### config.mk
export PLATFORM = asap7
export DESIGN_NAME = usb_tx_encoder
export DESIGN_NICKNAME = d
export VERILOG_FILES = /design/src/rtl/usb_tx_pkg.sv /design/src/rtl/usb_tx_encoder_bit_timer.sv /design/src/rtl/usb_tx_encoder.sv
export SDC_FILE = /design/constraint.sdc
export NUM_CORES = 1
export LEC_CHECK = 0
export ABC_AREA = 1
export ABC_CLOCK_PERIOD_IN_PS = 270
export BUFFER_PORTS_ARGS = -buffer_cell BUFx2_ASAP7_75t_R
export CORE_MARGIN = 2
export CORE_UTILIZATION = 50
export CORNER = BC
export CTS_BUF_LIST = BUFx4_ASAP7_75t_R
export DETAILED_ROUTE_END_ITERATION = 12
export PLACE_DENSITY = 0.82
export SYNTH_ARGS = -nofsm -noshare
export SYNTH_HDL_FRONTEND = slang
export SYNTH_SLANG_ARGS = --single-unit
### constraint.sdc
# times in ps, capacitances in fF
create_clock -name clk -period 270 [get_ports clk]
set_input_delay 40.5 -clock clk [delete_from_list [all_inputs] [get_ports clk]]
set_output_delay 40.5 -clock clk [all_outputs]
set_load 2 [all_outputs]
### src/rtl/usb_tx_pkg.sv
// Shared types and constants for the USB full-speed transmit encoder.
package usb_tx_pkg;

  typedef enum logic [2:0] {
    IDLE    = 3'd0,
    SYNC    = 3'd1,
    DATA    = 3'd2,
    EOP_SE0 = 3'd3,
    EOP_J   = 3'd4
  } tx_state_e;

  // Line states as {dp, dm}
  localparam logic [1:0] LINE_J   = 2'b10;
  localparam logic [1:0] LINE_K   = 2'b01;
  localparam logic [1:0] LINE_SE0 = 2'b00;

  localparam logic [7:0]  SYNC_BYTE    = 8'h80;
  localparam int unsigned EOP_SE0_BITS = 2;

  // NRZI: a 0 toggles J/K, a 1 holds the previous line state
  function automatic logic [1:0] nrzi_next(input logic [1:0] prev, input logic bit_val);
    if (bit_val) return prev;
    return (prev == LINE_K) ? LINE_J : LINE_K;
  endfunction

endpackage

### src/rtl/usb_tx_encoder_bit_timer.sv
// Bit-time counter: counts 0..CLKS_PER_BIT-1 while enabled, ticks on the last count.
module tx_bit_timer #(
  parameter int unsigned CLKS_PER_BIT = 8
) (
  input  logic clk,
  input  logic n_rst,
  input  logic en,
  input  logic clr,
  output logic bit_tick
);

  localparam int unsigned CNT_W = $clog2(CLKS_PER_BIT);
  localparam logic [CNT_W-1:0] CNT_MAX = CNT_W'(CLKS_PER_BIT - 1);

  logic [CNT_W-1:0] cnt;

  // Free-running bit counter, held at zero while cleared
  always_ff @(posedge clk or negedge n_rst) begin
    if (!n_rst) begin
      cnt <= '0;
    end else if (clr) begin
      cnt <= '0;
    end else if (en) begin
      cnt <= (cnt == CNT_MAX) ? '0 : cnt + CNT_W'(1);
    end
  end

  assign bit_tick = en && (cnt == CNT_MAX);

endmodule

### src/rtl/usb_tx_encoder.sv
// USB full-speed transmit line encoder: SYNC, LSB-first serialisation, bit stuffing, NRZI, EOP.
module usb_tx_encoder
  import usb_tx_pkg::*;
#(
  parameter int unsigned CLKS_PER_BIT = 8,
  parameter int unsigned STUFF_LEN    = 6
) (
  input  logic       clk,
  input  logic       n_rst,
  input  logic       tx_valid,
  input  logic [7:0] tx_data,
  input  logic       tx_last,
  output logic       tx_ready,
  output logic       tx_err,
  output logic       tx_busy,
  output logic       tx_oe,
  output logic       d_plus_out,
  output logic       d_minus_out
);

  localparam int unsigned BYTE_W  = 8;
  localparam int unsigned IDX_W   = 3;
  localparam int unsigned STUFF_W = $clog2(STUFF_LEN + 1);
  localparam int unsigned EOP_W   = (EOP_SE0_BITS > 1) ? $clog2(EOP_SE0_BITS) : 1;
  localparam logic [IDX_W-1:0] LAST_IDX = IDX_W'(BYTE_W - 1);

  tx_state_e state, state_next;

  logic [BYTE_W-1:0]  shreg, shreg_n;
  logic [IDX_W-1:0]   bit_idx, bit_idx_n;
  logic [STUFF_W-1:0] stuff_cnt, stuff_cnt_n;
  logic [EOP_W-1:0]   eop_cnt, eop_cnt_n;
  logic [1:0]         line, line_n;
  logic               cur_last, cur_last_n;
  logic               bit_tick, timer_en, timer_clr;
  logic               stuff_due, nxt_bit;

  assign timer_en  = (state != IDLE);
  assign timer_clr = (state == IDLE);

  tx_bit_timer #(
    .CLKS_PER_BIT(CLKS_PER_BIT)
  ) u_bit_timer (
    .clk      (clk),
    .n_rst    (n_rst),
    .en       (timer_en),
    .clr      (timer_clr),
    .bit_tick (bit_tick)
  );

  assign stuff_due = (stuff_cnt == STUFF_W'(STUFF_LEN));

  // Next bit to put on the line when the current bit time ends
  always_comb begin
    nxt_bit = 1'b0;
    if (state == IDLE) begin
      nxt_bit = SYNC_BYTE[0];
    end else if (stuff_due) begin
      nxt_bit = 1'b0;
    end else if (bit_idx != LAST_IDX) begin
      nxt_bit = shreg[bit_idx + IDX_W'(1)];
    end else begin
      nxt_bit = tx_data[0];
    end
  end

  // State register
  always_ff @(posedge clk or negedge n_rst) begin
    if (!n_rst) state <= IDLE;
    else        state <= state_next;
  end

  // Next-state logic; a pending stuff bit delays the byte boundary
  always_comb begin
    state_next = state;
    unique case (state)
      IDLE: if (tx_valid) state_next = SYNC;
      SYNC, DATA: begin
        if (bit_tick && !stuff_due && (bit_idx == LAST_IDX)) begin
          state_next = (!cur_last && tx_valid) ? DATA : EOP_SE0;
        end
      end
      EOP_SE0: if (bit_tick && (eop_cnt == EOP_W'(EOP_SE0_BITS - 1))) state_next = EOP_J;
      EOP_J:   if (bit_tick) state_next = IDLE;
      default: state_next = IDLE;
    endcase
  end

  // Handshake pulses and datapath next values
  always_comb begin
    tx_ready    = 1'b0;
    tx_err      = 1'b0;
    shreg_n     = shreg;
    bit_idx_n   = bit_idx;
    stuff_cnt_n = stuff_cnt;
    eop_cnt_n   = eop_cnt;
    line_n      = line;
    cur_last_n  = cur_last;
    unique case (state)
      IDLE: begin
        if (tx_valid) begin
          shreg_n     = SYNC_BYTE;
          bit_idx_n   = '0;
          cur_last_n  = 1'b0;
          line_n      = nrzi_next(LINE_J, nxt_bit);
          stuff_cnt_n = nxt_bit ? STUFF_W'(1) : '0;
        end
      end
      SYNC, DATA: begin
        if (bit_tick) begin
          if (stuff_due) begin
            line_n      = nrzi_next(line, 1'b0);
            stuff_cnt_n = '0;
          end else if (bit_idx != LAST_IDX || (!cur_last && tx_valid)) begin
            if (bit_idx == LAST_IDX) begin
              tx_ready   = 1'b1;
              shreg_n    = tx_data;
              cur_last_n = tx_last;
              bit_idx_n  = '0;
            end else begin
              bit_idx_n  = bit_idx + IDX_W'(1);
            end
            line_n      = nrzi_next(line, nxt_bit);
            stuff_cnt_n = nxt_bit ? stuff_cnt + STUFF_W'(1) : '0;
          end else begin
            tx_err      = !cur_last;
            line_n      = LINE_SE0;
            eop_cnt_n   = '0;
            stuff_cnt_n = '0;
          end
        end
      end
      EOP_SE0: begin
        if (bit_tick) begin
          if (eop_cnt == EOP_W'(EOP_SE0_BITS - 1)) line_n = LINE_J;
          else                                     eop_cnt_n = eop_cnt + EOP_W'(1);
        end
      end
      EOP_J: ;
      default: line_n = LINE_J;
    endcase
  end

  // Datapath registers
  always_ff @(posedge clk or negedge n_rst) begin
    if (!n_rst) begin
      shreg     <= '0;
      bit_idx   <= '0;
      stuff_cnt <= '0;
      eop_cnt   <= '0;
      line      <= LINE_J;
      cur_last  <= 1'b0;
    end else begin
      shreg     <= shreg_n;
      bit_idx   <= bit_idx_n;
      stuff_cnt <= stuff_cnt_n;
      eop_cnt   <= eop_cnt_n;
      line      <= line_n;
      cur_last  <= cur_last_n;
    end
  end

  assign tx_busy     = (state != IDLE);
  assign tx_oe       = tx_busy;
  assign d_plus_out  = line[1];
  assign d_minus_out = line[0];

endmodule
==> results of run 1 <==
## per-layer routing
metal	vias to the layer above	part of all wire, %
M1	650	-
M2	873	41
M3	62	48
M4	14	6.2
M5	0	4.2
M6	0	0
M7	-	0
## where the power goes
group	leakage (nW)	internal, W	switching (W)
logic	10.3	0.000237	0.000410
clock network	0.304	0.0000356	0.0000395
registers	2.56	0.000204	0.0000621
total	13.2	0.000477	0.000511
## worst reg2reg max path: stages, from the launching register on
cell and delay (ps):
DFFASRHQNx1 62, NAND2x2 27, INVx2 12, NOR2x2 23
AOI21x1 22, NAND2x2 19, NOR2x2 31, NOR2x1 16
AO21x1 13
## final timing paths
check	from	end	slack, ps
worst min-delay path	n_rst	state[2]	9
worst min register to register	eop_cnt	eop_cnt	44
worst max-delay path	bit_idx[0]	tx_ready	19
max in group asynchronous	n_rst	line[1]	224
min in group clk	tx_data[7]	shreg[7]	14
worst max register to register	state[1]	shreg[6]	32
## state kept, by name (all words and copies together), names as in the netlist
name,flops
bit_idx,3
state,3
stuff_cnt,3
eop_cnt,1
shreg,7
u_bit_timer.cnt,3
cur_last,1
line,2
## logic make-up (layout without fill, tap and decap cells)
family                 after synthesis  count (layout)  synth area share, %
other                                1              23                0.185
XOR/XNOR                             2               2                 1.36
flip-flops                          23              23                 36.8
buffers and inverters               39              57                 8.32
AO/OA/AOI/OAI                       43              43                 20.2
AND/OR/NAND/NOR                     82              82                 33.1
## layout make-up
type	count	share of cell area, %
Tie cell	23	3.67
Inverter	35	5.80
Timing Repair Buffer	18	4.85
Multi-Input combinational cell	127	47.2
Clock buffer	4	1.49
Tap cell	48	5.11
Sequential cell	23	31.8
## cell usage in the layout, fill, tap and decap left out, drive strengths merged
master     synthesis  routed
NOR2              27      27
OR3                1       1
OR4                1       1
NAND3              4       4
XOR2               2       2
OAI21             19      19
AND4               3       3
TIEHI              1      23
NOR3               1       1
DFFASRHQN         23      23
AOI21             12      12
INV               35      35
AO21               9       9
AOI211             1       1
AND3               6       6
OA21               2       2
OR2                1       1
BUF                4      22
AND2              12      12
NAND2             26      26
## per-stage QoR
| step | area, um^2 | setup WS (ps) |
|---|---|---|
| after floorplan | 24.6 | 57.9 |
| after global placement | 27.0 | 35.9 |
| after detailed placement | 27.0 | 32.8 |
| after CTS | 27.4 | 18.2 |
| after global routing | 27.4 | 11.7 |
| final | 27.4 | 18.8 |
==> summary.md, run 1 <==
| Metric | Value |
|---|---|
| Critical path startpoint category | `register` |
| Overall via count from detail_route | `1599` |
| F_max | `between 3000 and 4000 MHz` |
| WL M2 | `165 um` |
| DIE AREA | `between 100 and 150 um^2` |
| Port Buffers | `17` |
| Fin crit share | `between 90% and 100%` |
| Post-DR wirelength/cell | `1.44 um` |
| Post-Route Skew | `approximately 1.9 ps` |
| Setup tns final | `0 ps` |
| # clock sinks | `23` |
| Clock tree buffer depth | `2` |
| Postcts setup bufs | `0` |
| Fillers | `273` |
| Synth top area share | `36.8%` |
| DRT Pass-1 Iters | `2` |
| Worst hold path class | `primary input to async pin` |
| Worst slew pin tran | `~77 ps` |
| P_leak | `13.2 nW` |
| Cell with the most instances after synthesis | `INVx1` |
| Die Y | `between 10 and 15 um` |
| Number of diodes | `0` |
| Gr ovfl total | `0` |
| Worst relative slew slack | `approximately three quarters` |
| Sequential area share after synthesis | `between 30% and 40%` |
| Worst path slowest cell | `DFFASRHQNx1` |
| Synth Area per Inst | `~0.12 um^2` |
| Clock transition at path regs | `approximately 19 ps` |
| Grt peak-use layer | `M2` |
| Fin nets | `between 200 and 250` |
| Placed cells | `between 200 and 300` |
| Max_cap viols | `0` |
| Setup Crit Path Kind | `register to output pin` |
| Io pins | `18` |
| WP data arrival | `about 210 ps` |
| Critical path's most frequent cell | `NAND2x1` |
| Rows | `24` |
| Area Growth Syn to Fin | `15.7%` |
| Async SR Flop Fraction | `100%` |
| Flops & latches, synth | `23` |
| Slowest Stage Delay on Critical Path | `58 ps` |
| Initial Utilization | `53.7%` |
| Cell count along the critical path | `6` |
| TritonCTS buffer count | `3` |
| Vias in the first global route | `approximately 1500` |
| Pwr/cell area | `36100 nW/um^2` |
| Largest area contributor in the netlist | `DFFASRHQNx1` |
| Crit path required time | `230 ps` |
| RSZ-0062 raised after global routing | `no` |
| Hold buffer count at cts | `0` |
| Global Route Usage Sum | `around 4.2%` |
| Routability congestion estimate | `approximately 0.50` |
| Die X | `about 11 um` |
| Post-CTS Resized | `0` |
| Core Region | `roughly 44 um^2` |
| Peak supply drop | `~7.4 mV` |
| First-pass GRT wire length | `slightly below 700 um` |
| Area of the multi-input gates | `12.9 um^2` |
| Count of cell types in the netlist | `25` |
| Detailed-route DRC error count | `0` |
| Routed Antenna Nets | `0` |
| WL M4 | `25 um` |
| Routed wire length | `between 400 and 500 um` |
| Largest delay contributor family on the critical path | `simple AND/OR/NAND/NOR gates` |
| M3 Usage GRT | `approximately 8%` |
| Synth top cells by count | `31 x INVx1, 25 x NOR2x1, 24 x NAND2x1` |
| Vias per Instance | `between 5 and 6` |
| CP Capture Type | `output pin` |
| CTS tree | `done` |
| Gate Count Post-Synth | `190` |
| Storage element area | `8.72 um^2` |
| Setup violations, final | `0` |
| Pin count of the biggest net entering global routing | `24` |
| CP cell instances | `NOR2x1 > NAND2x1 > INVx2 > NAND2x1 > AND4x1 > BUFx2` |
| M4 Use GR | `about 1.1%` |
| Core Util, Final | `about 62%` |
| H-tree depth | `1` |
| M2 Usage GRT | `10.1%` |
| Fin. Hold Viols | `0` |
| Hold_ws | `9.32 ps` |
| Top_reg_cell synth | `DFFASRHQNx1` |
| Fin crit period | `between 200 and 300 ps` |
| Root buf cell | `BUFx4` |
| Worst R2R Path Depth | `8` |
| Pwr Total | `between 0.0009 and 0.001 W` |
| Synth warnings | `1` |
| Share of layout cells above drive strength 1 | `between 20% and 30%` |
| DRT iter0 DRCs | `28` |
| Critical Path Fanout Max | `5` |
| Status | `complete, no violations` |
| Post-Layout Cell Count | `roughly 280` |
| Max Slew Vio Count | `0` |
| Netlist Area Pre-Place | `roughly 24 um^2` |
| Final HPWL DP | `334 um` |
| Critical path buffer and inverter count | `2` |
| DR WL M3 | `approximately 190 um` |
| Worst skew pair latency | `40 ps` |
| Synth top area cells | `DFFASRHQNx1 37%, OAI21x1 9.4%, NOR2x1 9.2%, NAND2x1 8.9%, AOI21x1 5.9%` |
No activity file was read; power rests on OpenSTA's default activity.
==> inputs of run 2 (changes only) <==
--- a/config.mk
+++ b/config.mk
@@ -13,7 +13,7 @@
 export CORNER = BC
 export CTS_BUF_LIST = BUFx4_ASAP7_75t_R
 export DETAILED_ROUTE_END_ITERATION = 12
-export PLACE_DENSITY = 0.82
+export PLACE_DENSITY = 0.78
 export SYNTH_ARGS = -nofsm -noshare
 export SYNTH_HDL_FRONTEND = slang
 export SYNTH_SLANG_ARGS = --single-unit
==> summary.md, run 2 (synthesis results as in run 1) <==
| Metric | Value |
|---|---|
| Routed wire length | `393 um (-2.0%)` |
| # clock sinks | `23 (unchanged)` |
| Hold buffer count at cts | `0 (unchanged)` |
| M4 Use GR | `1.16% (+0.10 points)` |
| CP Capture Type | `output pin` |
| Io pins | `18 (unchanged)` |
| Rows | `24 (unchanged)` |
| Gr ovfl total | `0 (unchanged)` |
| Setup tns final | `0 ps (unchanged)` |
| DR WL M3 | `182 um (-5.2%)` |
| Critical path's most frequent cell | `NAND2x1` |
| Core Region | `44.1 um^2 (unchanged)` |
| Final HPWL DP | `326 um (-2.5%)` |
| Grt peak-use layer | `M2` |
| RSZ-0062 raised after global routing | `no` |
| Reg2reg setup slack | `31 ps (about the same)` |
| P_leak | `13.2 nW (unchanged)` |
| Worst relative slew slack | `75.8% (-0.14 points)` |
| Commonest non-fill, non-tap cells in the layout | `31 x INVx1, 25 x NOR2x1, 24 x NAND2x1` |
| Max_cap viols | `0 (unchanged)` |
| CTS tree | `done` |
| Clock tree buffer depth | `2 (unchanged)` |
| CP cell instances | `NOR2x1 > NAND2x1 > INVx2 > NAND2x1 > AND4x1 > BUFx2` |
| Routability congestion estimate | `0.518 (+4.4%)` |
| Worst skew pair latency | `41 ps (about the same)` |
| Post-Route Skew | `2.60 ps (+0.651 ps)` |
| DRT Pass-1 Iters | `2 (unchanged)` |
| Critical path startpoint category | `register` |
| Max reg flops | `7 (unchanged)` |
| Top reg by flops | `shreg` |
| H-tree depth | `1 (unchanged)` |
| Slowest Stage Delay on Critical Path | `58 ps (about the same)` |
| Cell count along the critical path | `6 (unchanged)` |
| Area Growth Syn to Fin | `15.7% (unchanged)` |
| Post-CTS Resized | `0 (unchanged)` |
| Fin crit share | `92.3% (-0.68 points)` |
| Fin. Hold Viols | `0 (unchanged)` |
| M3 Usage GRT | `7.59% (-0.28 points)` |
| F_max | `4010 MHz (+0.73%)` |
| Global Route Usage Sum | `4.23% (+0.012 points)` |
| Number of diodes | `0 (unchanged)` |
| Crit path required time | `230 ps (about the same)` |
| Clock transition at path regs | `19 ps (about the same)` |
| Port Buffers | `17 (unchanged)` |
| Root buf cell | `BUFx4` |
| Peak supply drop | `6.96 mV (-6.1%)` |
| Critical path buffer and inverter count | `2 (unchanged)` |
| Critical Path Fanout Max | `5 (unchanged)` |
| Fin crit period | `249 ps (-1.83 ps)` |
| Die X | `10.9 um (unchanged)` |
| M2 Usage GRT | `10.2% (+0.12 points)` |
| Pwr/cell area | `36000 nW/um^2 (-0.20%)` |
| Fin nets | `243 (unchanged)` |
| Vias per Instance | `5.83 (+1.3%)` |
| Pwr Total | `0.000986 W (-0.20%)` |
| Initial Utilization | `53.7% (unchanged)` |
| Detailed-route DRC error count | `0 (unchanged)` |
| Max Slew Vio Count | `0 (unchanged)` |
| WL M2 | `161 um (-2.4%)` |
| Worst path slowest cell | `DFFASRHQNx1` |
| TritonCTS buffer count | `3 (unchanged)` |
| Post-DR wirelength/cell | `1.41 um (-2.0%)` |
| Status | `complete, no violations` |
| Vias in the first global route | `1440 (-2.6%)` |
| DRT iter0 DRCs | `27 (-3.6%)` |
| Postcts setup bufs | `0 (unchanged)` |
| Worst R2R Path Depth | `9 (+1)` |
| Largest delay contributor family on the critical path | `simple AND/OR/NAND/NOR gates` |
| Pin count of the biggest net entering global routing | `24 (unchanged)` |
| Setup Crit Path Kind | `register to output pin` |
| DIE AREA | `118 um^2 (unchanged)` |
| Routed Antenna Nets | `0 (unchanged)` |
| WP data arrival | `209 ps (-2 ps)` |
| WL M4 | `31 um (+24%)` |
| Leading cell type in the layout, fill and taps excluded | `INVx1` |
| Worst slew pin tran | `77.6 ps (+0.450 ps)` |
| Overall via count from detail_route | `1620 (+1.3%)` |
| Worst hold path class | `primary input to async pin` |
| Die Y | `10.9 um (unchanged)` |
| Share of layout cells above drive strength 1 | `20.4% (unchanged)` |
| Setup violations, final | `0 (unchanged)` |
| First-pass GRT wire length | `666 um (-1.0%)` |
==> run 2: worst paths after layout <==
check                      startpoint      endpoint
setup / recovery           bit_idx[0]      tx_ready
min in group clk           tx_data[7]      shreg[7]
hold / removal                  n_rst      state[2]
hold reg to reg               eop_cnt       eop_cnt
setup reg to reg             state[1]  stuff_cnt[2]
max in group asynchronous       n_rst       line[1]
==> run 2: cell type report <==
| class | instances | area, um^2 |
|---|---|---|
| inverters | 35 | 1.59 |
| repair buffers | 18 | 1.33 |
| flip-flops and latches | 23 | 8.72 |
| multi-input cells | 127 | 12.9 |
| fillers | 262 | 16.7 |
| well taps | 48 | 1.40 |
| tie cells | 23 | 1.01 |
| clock buffers | 4 | 0.408 |
==> run 2: through the flow <==
stage / util, % / hold WS [ps] / worst slack [ps] / cells / cell area [um^2]
6_report: 62.1 / 9.51 / 20.7 / 278 / 27.4
3_3_place_gp: 61.2 / 43.1 / 35.9 / 274 / 27.0
4_1_cts: 62.1 / 10.4 / 20.3 / 278 / 27.4
2_1_floorplan: - / 14.7 / 57.9 / 212 / 24.6
5_1_grt: 62.1 / 8.97 / 12.5 / 278 / 27.4
3_5_place_dp: 61.2 / 43.4 / 32.5 / 274 / 27.0
==> run 2: worst reg2reg max path: stages (launching register included) <==
cell and delay, ps:
DFFASRHQNx1 61, NAND2x2 27, INVx2 12, NOR2x2 23, INVx2 20, OAI21x1 17, NOR2x1 22, NAND3x1 16
XOR2x2 22, NOR2x1 7
==> run 2: metal layers <==
layer,part of all wire (%),vias up
M1,-,650
M2,41,866
M3,46,88
M4,7.9,16
M5,4.6,0
M6,0,0
M7,0,-
==> run 2: where the power goes <==
| group | leakage (nW) | total (W) | switching (W) | internal [W] |
|---|---|---|---|---|
| logic | 10.3 | 0.000645 | 0.000409 | 0.000237 |
| registers | 2.56 | 0.000266 | 0.0000617 | 0.000204 |
| clock network | 0.304 | 0.0000744 | 0.0000389 | 0.0000355 |
==> inputs of run 3 (changes only) <==
--- a/config.mk
+++ b/config.mk
@@ -8,7 +8,6 @@
 export ABC_AREA = 1
 export ABC_CLOCK_PERIOD_IN_PS = 270
 export BUFFER_PORTS_ARGS = -buffer_cell BUFx2_ASAP7_75t_R
-export CORE_MARGIN = 2
 export CORE_UTILIZATION = 50
 export CORNER = BC
 export CTS_BUF_LIST = BUFx4_ASAP7_75t_R
==> summary.md, run 3 (synthesis results as in run 1) <==
| Metric | Value |
|---|---|
| Crit path required time | `230 ps (about the same)` |
| Vias per Instance | `5.66 (-2.9%)` |
| H-tree depth | `1 (unchanged)` |
| Post-Route Skew | `2.60 ps (-0.00547 ps)` |
| Leading cell type in the layout, fill and taps excluded | `INVx1` |
| Hold buffer count at cts | `0 (unchanged)` |
| Routed Antenna Nets | `0 (unchanged)` |
| CP cell instances | `NOR2x1 > NAND2x1 > INVx2 > NAND2x1 > NOR2x1 > AND4x1 > BUFx2` |
| Global Route Usage Sum | `6.48% (+2.3 points)` |
| Overall via count from detail_route | `1579 (-2.5%)` |
| Pwr Total | `0.000983 W (-0.34%)` |
| Worst slew pin tran | `78.2 ps (+0.626 ps)` |
| Fin. Hold Viols | `0 (unchanged)` |
| Post-DR wirelength/cell | `1.33 um (-6.2%)` |
| Die X | `8.88 um (-18%)` |
| Routed wire length | `370 um (-5.9%)` |
| Area of the multi-input gates | `12.9 um^2 (unchanged)` |
| Top reg by flops | `shreg` |
| Die Y | `8.88 um (-18%)` |
| Fin nets | `242 (-0.41%)` |
| First-pass GRT wire length | `655 um (-1.7%)` |
| Gr ovfl total | `0 (unchanged)` |
| Core Region | `45.9 um^2 (+4.2%)` |
| Root buf cell | `BUFx4` |
| WL M4 | `29 um (-6.5%)` |
| Vias in the first global route | `1528 (+6.1%)` |
| CTS tree | `done` |
| Pre-CTS setup slack | `32.6 ps (+0.0549 ps)` |
| Critical path buffer and inverter count | `2 (unchanged)` |
| RSZ-0062 raised after global routing | `no` |
| Reg2reg setup slack | `29 ps (-2 ps)` |
| Max_cap viols | `0 (unchanged)` |
| DRT Pass-1 Iters | `2 (unchanged)` |
| DRT iter0 DRCs | `34 (+26%)` |
| P_leak | `13.1 nW (-0.84%)` |
| Port Buffers | `17 (unchanged)` |
| F_max | `3990 MHz (-0.46%)` |
| Status | `complete, no violations` |
| Rows | `25 (+4.2%)` |
| Number of diodes | `0 (unchanged)` |
| Final setup margin | `19.5 ps (-1.16 ps)` |
| Setup tns final | `0 ps (unchanged)` |
| Setup Crit Path Kind | `register to output pin` |
| Worst relative slew slack | `75.6% (-0.20 points)` |
| Slowest Stage Delay on Critical Path | `61 ps (+3 ps)` |
| Post-route cell area | `27.4 um^2 (-0.11%)` |
| Fin crit share | `92.8% (+0.43 points)` |
| Largest delay contributor family on the critical path | `simple AND/OR/NAND/NOR gates` |
| Worst skew pair latency | `40 ps (about the same)` |
| Final HPWL DP | `309 um (-5.1%)` |
| Critical path startpoint category | `register` |
| Fin crit period | `251 ps (+1.16 ps)` |
| DIE AREA | `78.8 um^2 (-33%)` |
| Max reg flops | `7 (unchanged)` |
| WL M2 | `151 um (-6.2%)` |
| Initial Utilization | `51.5% (-2.1 points)` |
| Storage element area | `8.72 um^2 (unchanged)` |
| Pin count of the biggest net entering global routing | `24 (unchanged)` |
| WP data arrival | `210 ps (about the same)` |
| Peak supply drop | `7.00 mV (+0.64%)` |
| Worst hold path class | `primary input to async pin` |
| Postcts setup bufs | `0 (unchanged)` |
| Hold_ws | `10.8 ps (+1.26 ps)` |
| Area Growth Syn to Fin | `15.6%` |
| # clock sinks | `23 (unchanged)` |
| Worst path slowest cell | `DFFASRHQNx1` |
| Critical Path Fanout Max | `6 (+1)` |
| Detailed-route DRC error count | `0 (unchanged)` |
| Clock tree buffer depth | `2 (unchanged)` |
| CP Capture Type | `output pin` |
| Fillers | `278 (+6.1%)` |
| Share of layout cells above drive strength 1 | `20.1% (-0.35 points)` |
| Area after DPL | `26.9 um^2 (-0.11%)` |
| TritonCTS buffer count | `3 (unchanged)` |
| Commonest non-fill, non-tap cells in the layout | `31 x INVx1, 25 x NOR2x1, 24 x NAND2x1` |
| Pwr/cell area | `35900 nW/um^2 (-0.24%)` |
| Setup violations, final | `0 (unchanged)` |
| Io pins | `18 (unchanged)` |
| Clock transition at path regs | `18 ps (about the same)` |
| DR WL M3 | `177 um (-2.7%)` |
| Max Slew Vio Count | `0 (unchanged)` |
| Routability congestion estimate | `0.489 (-5.6%)` |
| Post-CTS Resized | `0 (unchanged)` |
## run 3: cell count changes in the layout (fill, tap and decap cells not counted)
cell and delta:
BUFx3 -1
## run 3: power breakdown
| group | switching, W | internal [W] | total [W] |
|---|---|---|---|
| clock network | 0.0000385 | 0.0000355 | 0.0000740 |
| logic | 0.000406 | 0.000235 | 0.000640 |
| registers | 0.0000636 | 0.000205 | 0.000268 |
## run 3: final cells by class
type	instances	share of cell area [%]
multi-input combinational	127	47.3
inverter	35	5.81
tap	50	5.33
timing repair buffer	17	4.53
clock buffer	4	1.49
tie	23	3.68
sequential	23	31.9
## run 3: worst register-to-register path, stage by stage, from the launching register on
cell and delay, ps:
DFFASRHQNx1 61, NAND2x2 27, INVx2 13, NOR2x2 23, AOI21x1 22, NAND2x2 20, NOR2x2 30, NOR2x1 18
AO21x1 14
## run 3: metal layers
metal	share of wire (%)	GRT usage (%)
M2	41	15.3
M3	48	12.7
M4	7.8	1.22
M5	3.2	2.38
M6	0	0
M7	0	0
## run 3: final timing paths
kind / startpoint / to / cells after the start
worst min-delay path: n_rst / shreg[5] / 1
worst min register to register: eop_cnt / eop_cnt / 1
min in group clk: tx_data[7] / shreg[7] / 3
worst max-delay path: bit_idx[1] / tx_err / 7
worst max register to register: state[1] / shreg[1] / 8
max in group asynchronous: n_rst / line[1] / 1
## run 3: through the flow
| step | utilization [%] | instances |
|---|---|---|
| finish | 59.6 | 279 |
| global route | 59.6 | 279 |
| CTS | 59.6 | 279 |
| detailed placement | 58.7 | 275 |
| global placement | 58.7 | 275 |
| floorplan | - | 212 |
